<file path="config.mk">
export PLATFORM = ihp-sg13g2
export DESIGN_NAME = seg_scan_ctrl
export DESIGN_NICKNAME = d
export VERILOG_FILES = /design/src/rtl/seg_scan_ctrl.sv
export SDC_FILE = /design/constraint.sdc
export NUM_CORES = 1
export LEC_CHECK = 0
export ABC_AREA = 1
export BUFFER_PORTS_ARGS = -buffer_cell sg13g2_buf_4
export CORE_UTILIZATION = 26
export CTS_CLUSTER_SIZE = 8
export DETAILED_ROUTE_END_ITERATION = 10
export PLACE_DENSITY_LB_ADDON = 0.1
export SLEW_MARGIN = 25
export SYNTH_ARGS = -nofsm -noshare
export SYNTH_HDL_FRONTEND = slang
export SYNTH_SLANG_ARGS = --single-unit
</file>
<file path="constraint.sdc">
create_clock -name clk -period 1.4 [get_ports clk]
set_clock_uncertainty 0.2 [all_clocks]
set_input_delay 0.28 -clock clk [delete_from_list [all_inputs] [get_ports clk]]
set_output_delay 0.28 -clock clk [all_outputs]
set_load 0.1 [all_outputs]
</file>
<file path="src/rtl/seg_scan_ctrl.sv">
// seg_scan_ctrl: time-multiplexed scan controller for a 6-digit, 4-bit-per-digit
// 7-segment display. Walks digits 5..0, selecting each through an external 6:1
// mux. Each digit slot is a blank gap followed by a lit interval. The sampled
// value is decoded to segments.
//
// Optional feature macro: SEG_SCAN_LZS_EN (leading-zero suppression). When it is
// undefined, every digit is shown as decoded and no suppression state exists.
//
// Handshake / timing contract with the digit mux: mux_sel is registered and
// changes only on entry to BLANK. mux_data is a combinational return of mux_sel.
// It is sampled, together with blank_mask/dp_mask, on the last BLANK cycle, so
// the mux path has BLANK_CYC cycles to settle. There is no valid/ready pairing;
// the scan free-runs while en is high.
//
// The FSM state is held in state_q (type state_e) for hierarchical observation.
module seg_scan_ctrl #(
  parameter int SHOW_CYC   = 50000,
  parameter int BLANK_CYC  = 16,
  parameter int ACTIVE_LOW = 1
) (
  input  logic       clk,
  input  logic       RSTn,
  input  logic       en,
  output logic [2:0] mux_sel,
  input  logic [3:0] mux_data,
  input  logic [5:0] blank_mask,
  input  logic [5:0] dp_mask,
  output logic [7:0] seg,
  output logic [5:0] digit_en,
  output logic       frame_done
);

  localparam int MAX_CYC = (SHOW_CYC > BLANK_CYC) ? SHOW_CYC : BLANK_CYC;
  localparam int CNT_W   = $clog2(MAX_CYC) + 1;

  localparam logic [CNT_W-1:0] SHOW_LAST  = CNT_W'(SHOW_CYC - 1);
  localparam logic [CNT_W-1:0] BLANK_LAST = CNT_W'(BLANK_CYC - 1);
  localparam logic [CNT_W-1:0] CNT_ZERO   = '0;
  localparam logic [CNT_W-1:0] CNT_ONE    = CNT_W'(1);

  // Idle levels of the pin drivers depend on board polarity.
  localparam logic [7:0] SEG_OFF = (ACTIVE_LOW != 0) ? 8'hFF : 8'h00;
  localparam logic [5:0] DEN_OFF = (ACTIVE_LOW != 0) ? 6'h3F : 6'h00;
  localparam logic [2:0] PTR_FIRST = 3'd5;

  typedef enum logic [1:0] {
    IDLE  = 2'd0,
    BLANK = 2'd1,
    SHOW  = 2'd2
  } state_e;

  state_e           state_q, state_d;
  logic [CNT_W-1:0] cnt_q, cnt_d;
  logic [2:0]       ptr_q, ptr_d;
  logic [2:0]       mux_sel_q, mux_sel_d;
  logic [7:0]       seg_q, seg_d;
  logic [5:0]       den_q, den_d;
  logic             fd_q, fd_d;

  // Segment pattern (active-high, {g,f,e,d,c,b,a}) for a hex nibble.
  function automatic logic [6:0] hex7(input logic [3:0] v);
    logic [6:0] s;
    case (v)
      4'h0: s = 7'h3F;
      4'h1: s = 7'h06;
      4'h2: s = 7'h5B;
      4'h3: s = 7'h4F;
      4'h4: s = 7'h66;
      4'h5: s = 7'h6D;
      4'h6: s = 7'h7D;
      4'h7: s = 7'h07;
      4'h8: s = 7'h7F;
      4'h9: s = 7'h6F;
      4'hA: s = 7'h77;
      4'hB: s = 7'h7C;
      4'hC: s = 7'h39;
      4'hD: s = 7'h5E;
      4'hE: s = 7'h79;
      default: s = 7'h71;
    endcase
    return s;
  endfunction

  logic lzs_kill;

`ifdef SEG_SCAN_LZS_EN
  // nz: a nonzero digit has already been sampled in the current frame.
  logic nz_q, nz_d;
  logic sample_now, frame_restart;

  // Track whether leading zeros are still being scanned in this frame.
  always_comb begin
    sample_now    = en && (state_q == BLANK) && (cnt_q == BLANK_LAST);
    frame_restart = !en || (state_q == IDLE) ||
                    ((state_q == SHOW) && (cnt_q == SHOW_LAST) && (ptr_q == 3'd0));
    nz_d = nz_q;
    if (frame_restart) begin
      nz_d = 1'b0;
    end else if (sample_now && (mux_data != 4'h0)) begin
      nz_d = 1'b1;
    end
    // Digit 0 always shows, so a lone zero still reads "0".
    lzs_kill = !nz_q && (mux_data == 4'h0) && (ptr_q != 3'd0);
  end

  // Leading-zero flag register.
  always_ff @(posedge clk or negedge RSTn) begin
    if (!RSTn) begin
      nz_q <= 1'b0;
    end else begin
      nz_q <= nz_d;
    end
  end
`else
  assign lzs_kill = 1'b0;
`endif

  logic [6:0] seg_abc;
  logic [7:0] seg_act;
  logic [7:0] seg_drv;
  logic [5:0] den_act;
  logic [5:0] den_drv;

  // Decode the sampled digit into pin levels for the slot at ptr_q.
  always_comb begin
    seg_abc = hex7(mux_data);
    if (blank_mask[ptr_q] || lzs_kill) begin
      seg_abc = 7'h00;
    end
    // dp follows dp_mask even when a-g are blanked.
    seg_act = {dp_mask[ptr_q], seg_abc};
    seg_drv = (ACTIVE_LOW != 0) ? ~seg_act : seg_act;
    den_act = 6'b000001 << ptr_q;
    den_drv = (ACTIVE_LOW != 0) ? ~den_act : den_act;
  end

  // Next-state and registered-output logic for the scan FSM.
  always_comb begin
    state_d   = state_q;
    cnt_d     = cnt_q;
    ptr_d     = ptr_q;
    mux_sel_d = mux_sel_q;
    seg_d     = seg_q;
    den_d     = den_q;
    fd_d      = 1'b0;

    if (!en) begin
      // Dropping en abandons the frame; the next enable starts at digit 5.
      state_d   = IDLE;
      cnt_d     = CNT_ZERO;
      ptr_d     = PTR_FIRST;
      mux_sel_d = PTR_FIRST;
      seg_d     = SEG_OFF;
      den_d     = DEN_OFF;
    end else begin
      case (state_q)
        IDLE: begin
          state_d   = BLANK;
          cnt_d     = CNT_ZERO;
          ptr_d     = PTR_FIRST;
          mux_sel_d = PTR_FIRST;
          seg_d     = SEG_OFF;
          den_d     = DEN_OFF;
        end
        BLANK: begin
          if (cnt_q == BLANK_LAST) begin
            // Capture the settled mux value and light this digit.
            state_d = SHOW;
            cnt_d   = CNT_ZERO;
            seg_d   = seg_drv;
            den_d   = den_drv;
          end else begin
            cnt_d = cnt_q + CNT_ONE;
          end
        end
        SHOW: begin
          if (cnt_q == SHOW_LAST) begin
            state_d = BLANK;
            cnt_d   = CNT_ZERO;
            seg_d   = SEG_OFF;
            den_d   = DEN_OFF;
            if (ptr_q == 3'd0) begin
              ptr_d     = PTR_FIRST;
              mux_sel_d = PTR_FIRST;
              fd_d      = 1'b1;
            end else begin
              ptr_d     = ptr_q - 3'd1;
              mux_sel_d = ptr_q - 3'd1;
            end
          end else begin
            cnt_d = cnt_q + CNT_ONE;
          end
        end
        default: begin
          state_d   = IDLE;
          cnt_d     = CNT_ZERO;
          ptr_d     = PTR_FIRST;
          mux_sel_d = PTR_FIRST;
          seg_d     = SEG_OFF;
          den_d     = DEN_OFF;
        end
      endcase
    end
  end

  // State, counter and output registers.
  always_ff @(posedge clk or negedge RSTn) begin
    if (!RSTn) begin
      state_q   <= IDLE;
      cnt_q     <= CNT_ZERO;
      ptr_q     <= PTR_FIRST;
      mux_sel_q <= PTR_FIRST;
      seg_q     <= SEG_OFF;
      den_q     <= DEN_OFF;
      fd_q      <= 1'b0;
    end else begin
      state_q   <= state_d;
      cnt_q     <= cnt_d;
      ptr_q     <= ptr_d;
      mux_sel_q <= mux_sel_d;
      seg_q     <= seg_d;
      den_q     <= den_d;
      fd_q      <= fd_d;
    end
  end

  assign mux_sel    = mux_sel_q;
  assign seg        = seg_q;
  assign digit_en   = den_q;
  assign frame_done = fd_q;

endmodule
</file>
==> After elaboration in Yosys (flattened, before gate mapping) <==
Memory sizes are Yosys's and may differ from the RTL's.
Cells that the tools add are included.
Widths: inputs -> output; s select.
{ "word_totals": {"mem_bits_ro": 112, "memories": 1, "reg_bits": 37, "latch_bits": 0, "mem_bits_rw": 0, "input_bits": 19, "out_inout_bits": 18} }
{ "op_classes": {"n_mul": 0, "addsub": 2, "n_bitwise": 2, "n_lt_le_gt_ge": 1, "reduce_logical": 4, "eq_ne": 7, "muxes": 29, "shift": 1, "div_mod_pow": 0} }
{ "mem_list": {"columns": ["name", "depth", "word_bits", "rd", "rd_ports_with_merged_regs", "wr", "line_no", "rtl"], "rows": [
  ["(name not given)", 16, 7, 1, 0, 0, "63", "case (v)"]
]} }
{ "op_table": {"columns": ["op", "n"], "rows": [
  ["$mux 17", 3],
  ["$pmux 17 s2", 1],
  ["$mux 8", 3],
  ["$mux 6", 3],
  ["$add 17x1->17 const B", 1],
  ["$eq 17x16->1 const B", 1],
  ["$eq 17x4->1 const B", 1],
  ["$pmux 8 s2", 1],
  ["$pmux 6 s2", 1],
  ["$mux 3", 3],
  ["$not 8->8", 1],
  ["$mux 7", 1],
  ["$bmux 1 s3", 2],
  ["$mux 1", 6],
  ["$mux 2", 3],
  ["$ne 3x3->1 const B", 2],
  ["$not 6->6", 1],
  ["$pmux 2 s3", 1],
  ["$pmux 3 s2", 1],
  ["$shl 1x3->6 const A", 1],
  ["$lt 3x4->1 const B", 1],
  ["$reduce_and 2->1", 2],
  ["$logic_not 3->1", 1],
  ["$sub 3x1->3 const B", 1],
  ["4 further kinds", 4]
]} }

==> Logic depth before layout (Yosys ltp) <==
{ "logic_depth": {"ltp_word": 7, "depth_mapped": 13, "mapped_depth_nobuf": 12} }

==> Worst setup path after synthesis <==
Ideal clock, no wire load.
{ "synth_path": {"path_kind": "register to register", "startpoint": "register mux_sel[0] (netlist name)", "endpoint": "register seg_q[0], in the netlist seg[0]", "setup_time_ps": 137, "stages_incl_launch_ff": 10, "period_less_slack_ps": 1586, "arrival_time_ps": 1249, "path_slack_ps": -186, "n_path_buf": 1, "required_time_ps": 1063, "path_cell_list": "dfrbpq_1 inv_1 nor2_1 a22oi_1 a21oi_1 nand3b_1 buf_1 a221oi_1 nand2_1 o21ai_1"} }
{ "synth_lines": {"columns": ["item", "line_no", "rtl"], "rows": [
  ["to (signal assigned)", "221", "seg_q <= seg_d;"],
  ["to (decl)", "56", "logic [7:0] seg_q, seg_d;"]
]} }

==> Worst setup path in the final report <==
{ "layout_path": {"startpoint": "register cnt_q[1]", "endpoint": "register fd_q, in the netlist frame_done"} }
{ "layout_between": {"elab_chain_len": 4} }
{ "layout_rtl": {"columns": ["item", "line_no", "rtl"], "rows": [
  ["from (decl)", "53", "logic [CNT_W-1:0] cnt_q, cnt_d;"],
  ["from (signal assigned)", "218", "cnt_q <= cnt_d;"],
  ["$eq 17x16->1", "177", "if (cnt_q == SHOW_LAST) begin"],
  ["$mux 1", "177", null],
  ["$mux 1", "156", "case (state_q)"],
  ["$mux 1", "147", "if (!en) begin"],
  ["via fd_d", "58", "logic fd_q, fd_d;"],
  ["to (signal assigned)", "215", "fd_q <= 1'b0;"],
  ["to (signal assigned)", "223", "fd_q <= fd_d;"],
  ["to (decl)", "58", null]
]} }
The timed path passes the listed nets, and every way through them passes these cells.
A chain may end at the register's enable or synchronous reset.

==> impl.org <==
** Routing
- First drt pass iteration count :: 4
- The routed layout has 2,028 vias.
- Drt total wl :: 7796 µm
- After detailed routing, the number of remaining DRC violations is 0.
- Routed Antenna Nets :: 0
- Initial drt markers :: 70
- Dividing the detail-routed via count by the number of cells gives 5.070.
- Dividing the detail-routed wire length by the instance count gives 19.49 µm.

** Critical path
- STA classifies the critical path endpoint as a flip-flop.
- Required @ worst endpoint :: 1.30 ns
- In this run the critical register-to-register path is launched from cnt_q[1].
- STA classifies the critical path startpoint as a flip-flop.
- Worst-path fanout max :: 3
- Crit Path Class :: reg -> reg
- For the worst setup path, the data arrival time is 1.49 ns.
- Tracing the worst setup path back leads to its startpoint at cnt_q[1].

** GRT
- Across every metal layer, demand over resource in global routing totals 4.822%.
- Global-route wire length before repair :: 12,730 µm
- For this run the aggregate overflow at the end of global routing stands at 0.
- Number of antenna violations at the first check in global routing :: 0
- Via count of the first global-routing pass :: 2,237
- Entering global routing, the biggest net connects 9 pins.

** Cells and area
- Final antenna diode count :: 0
- Share of cells above drive strength 1 :: 25.75%
- The net count of the finished layout is 415.
- Fillers :: 887
- Final cell count without fillers :: 400
- After routing the design area is 5155 µm².
- Compared with the post-synthesis result, the final layout area differs by 44.58%.

** Synthesis
- Synthesis inferred 37 register bits.
- Sorting the synthesized cells by how often they occur yields 51 x sg13g2_inv_1, 42 x sg13g2_nor2_1, 37 x sg13g2_dfrbpq_1.
- Top flip-flop cell by instance count after synthesis :: sg13g2_dfrbpq_1
- Most repeated cell in the gate-level netlist after synthesis :: sg13g2_inv_1
- Summing the sequential cell areas from Yosys gives 50.84% of the chip area.
- Number of synthesis warnings :: 1
- Dividing the synthesized area by the synthesized cell count gives 13.82 µm².
- Synthesis produced 258 cells.
- Summed instance area of the synthesized netlist :: 3565 µm²
- Number of distinct standard cells referenced by the synthesized netlist :: 23
- Synthesized netlist net count :: 277
- The synthesized design spends more area on one cell type than any other, namely sg13g2_dfrbpq_1.
- By area the synthesized netlist is led by sg13g2_dfrbpq_1 51%, sg13g2_nor2_1 8.6%, sg13g2_inv_1 7.8%, sg13g2_nand2_1 7.1%, sg13g2_o21ai_1 5.6%.
- Yosys top cell area share :: 50.84%

** Run status
- Violations in the final reports :: negative setup slack
- Status :: finished with violations

** Die
- The floorplan has 30 rows.
- Effective utilization at floorplan :: 26.95%
- In this run the count of I/O pins placed on the die edge is 37.
- Area enclosed by the die boundary :: 23,130 µm²
- Measured along the x axis, the die boundary spans 152.1 µm.
- For this floorplan the total number of well-tap instances is 0.
- Measured along the y axis, the die boundary spans 152.1 µm.
- Core Footprint :: 13,230 µm²

** Clocking
- Clock-pin slew was measured on the worst setup and hold paths at 0.04 ns.
- Root buffer cell :: sg13g2_buf_4
- Clock tree from TritonCTS :: done
- The clock reaches the later pin of the worst-skew pair after 0.23 ns.
- Clock tree synthesis inserted a total of 9 buffers.
- Clock Sink Count :: 37
- Maximum number of buffers from clock root to sink :: 2
- Hold buffer count at cts :: 0
- The H-tree was split into 3 levels.

** Power
- VDD sags by at most 4739 µV.
- In this run the static leakage power is 522.6 nW.
- Dividing total power by cell area gives a power density of 435.1 nW/µm².

** Job
- The tool flagged a number of max-cap violations equal to 0.

** Placement
- Placed cell count :: 354
- DP Wirelength :: 5786 µm
- Routability-driven placement finished with a final weighted congestion of 0.5225.
- Count of input and output buffers :: 36
- Area after DPL :: 4623 µm²
- Placement Setup Slack :: -0.1697 ns

** STA
- On the final layout, the worst hold slack is 0.06697 ns.
- Slew at the pin closest to its max-slew limit :: 0.2337 ns
- Of the available clock period, the critical path in the final layout requires 113.0%.
- The max-fanout violation count was 0.
- Once routing completed, OpenROAD measured the worst setup slack at -0.1824 ns.
- Fmax :: 632.0 MHz
- Minimum clock period after layout :: 1.582 ns
- Number of endpoints failing setup at the final stage :: 30
- The final max-slew violation count came to 0.
- Setup repair after global routing could not meet its margin everywhere.
- Measured against its own limit, the worst slew margin works out to 90.68%.
- Count of endpoints failing hold in the final timing report :: 0

** Worst hold path
- Worst min-delay path category :: in -> async
## per-stage QoR
stage          total power [mW]  setup TNS, ns  utilization [%]
6_report                  2.243         -3.271            38.97
5_1_grt                   2.341         -7.155            38.97
2_1_floorplan             1.602        -0.8587                -
3_5_place_dp              1.707         -3.331            34.95
4_1_cts                   2.260         -1.513            38.23
3_3_place_gp              1.708         -2.473            34.95
## state kept, by name, summed over array words and instances, names as in the netlist
register and count:
cnt_q 17, seg 8, digit_en 6, mux_sel 3
state_q 2, frame_done 1
## critical path, cell delays in order, from the launching register on
cell	delay [ns]
sg13g2_dfrbpq_2	0.19
sg13g2_nand2_2	0.06
sg13g2_nor3_2	0.09
sg13g2_inv_1	0.07
sg13g2_nor4_2	0.16
sg13g2_nand2_2	0.11
sg13g2_buf_1	0.08
sg13g2_buf_1	0.06
sg13g2_buf_1	0.06
sg13g2_buf_1	0.06
sg13g2_buf_1	0.06
sg13g2_buf_1	0.06
sg13g2_buf_1	0.06
sg13g2_buf_2	0.07
sg13g2_nor2_2	0.05
## power breakdown
group          total [mW]  switching (mW)  internal (mW)
logic               0.250           0.146          0.104
clock network       0.535           0.268          0.266
registers            1.46         0.00399           1.45
total                2.24           0.418           1.82
## placed cells by master (no fill, tap or decap), types with 2 or more instances in the layout
cell type | netlist | final
sg13g2_nor2b_1 | 2 | 2
sg13g2_buf_1 | 4 | 83
sg13g2_nor2_1 | 42 | 38
sg13g2_buf_2 | 2 | 10
sg13g2_nand2_1 | 35 | 21
sg13g2_buf_4 | 0 | 46
sg13g2_o21ai_1 | 22 | 22
sg13g2_nand2_2 | 2 | 16
sg13g2_nor4_2 | 1 | 2
sg13g2_nor2_2 | 2 | 6
sg13g2_a21oi_1 | 10 | 9
sg13g2_nor3_2 | 3 | 5
sg13g2_inv_1 | 51 | 47
sg13g2_nor3_1 | 19 | 17
sg13g2_a221oi_1 | 3 | 3
sg13g2_buf_8 | 0 | 6
sg13g2_dfrbpq_2 | 0 | 3
sg13g2_a22oi_1 | 5 | 5
sg13g2_dfrbpq_1 | 37 | 34
sg13g2_inv_2 | 1 | 7
sg13g2_nand3_1 | 11 | 11
## final timing paths
| path | end | slack [ns] | cells after the start |
|---|---|---|---|
| max | frame_done | -0.18 | 14 |
| min | digit_en[0] | 0.07 | 1 |
| max reg2reg | frame_done | -0.18 | 14 |
| min reg2reg | seg[6] | 0.11 | 2 |
| max in group asynchronous | seg[0] | 0.61 | 3 |
| min in group clk | seg[6] | 0.11 | 2 |
## repair_timing
action                     CTS  global route
pin swaps                    5             3
setup endpoints to repair   28            34
setup buffers               27             7
resized for setup           24             9
## routing by layer
metal / routed length (µm) / track usage [%] / vias up
Metal1: - / - / 1137
Metal2: 4038 / 11.37 / 867
Metal3: 3624 / 8.217 / 24
Metal4: 132 / 0.05892 / 0
Metal5: 0 / 0 / -
## layout make-up
cell class                      instances  area, µm²  area share, %
Inverter                               52      301.2          5.843
Multi-Input combinational cell        163       1517          29.43
Sequential cell                        37       1818          35.27
Timing Repair Buffer                  133       1350          26.19
Clock buffer                           12      152.4          2.957
Clock inverter                          3      16.33         0.3168
## kinds of logic (layout without fill, tap and decap cells)
logic type / after synthesis / after routing / synth area share (%)
and+or+nand+nor: 122 / 122 / 28.55
DFF: 37 / 37 / 50.84
xor gates and xnor gates: 1 / 1 / 0.4071
buffers and inverters: 58 / 200 / 9.313
AOI/OAI and AO/OA: 40 / 40 / 10.89
(Power assumes the default switching activity.)
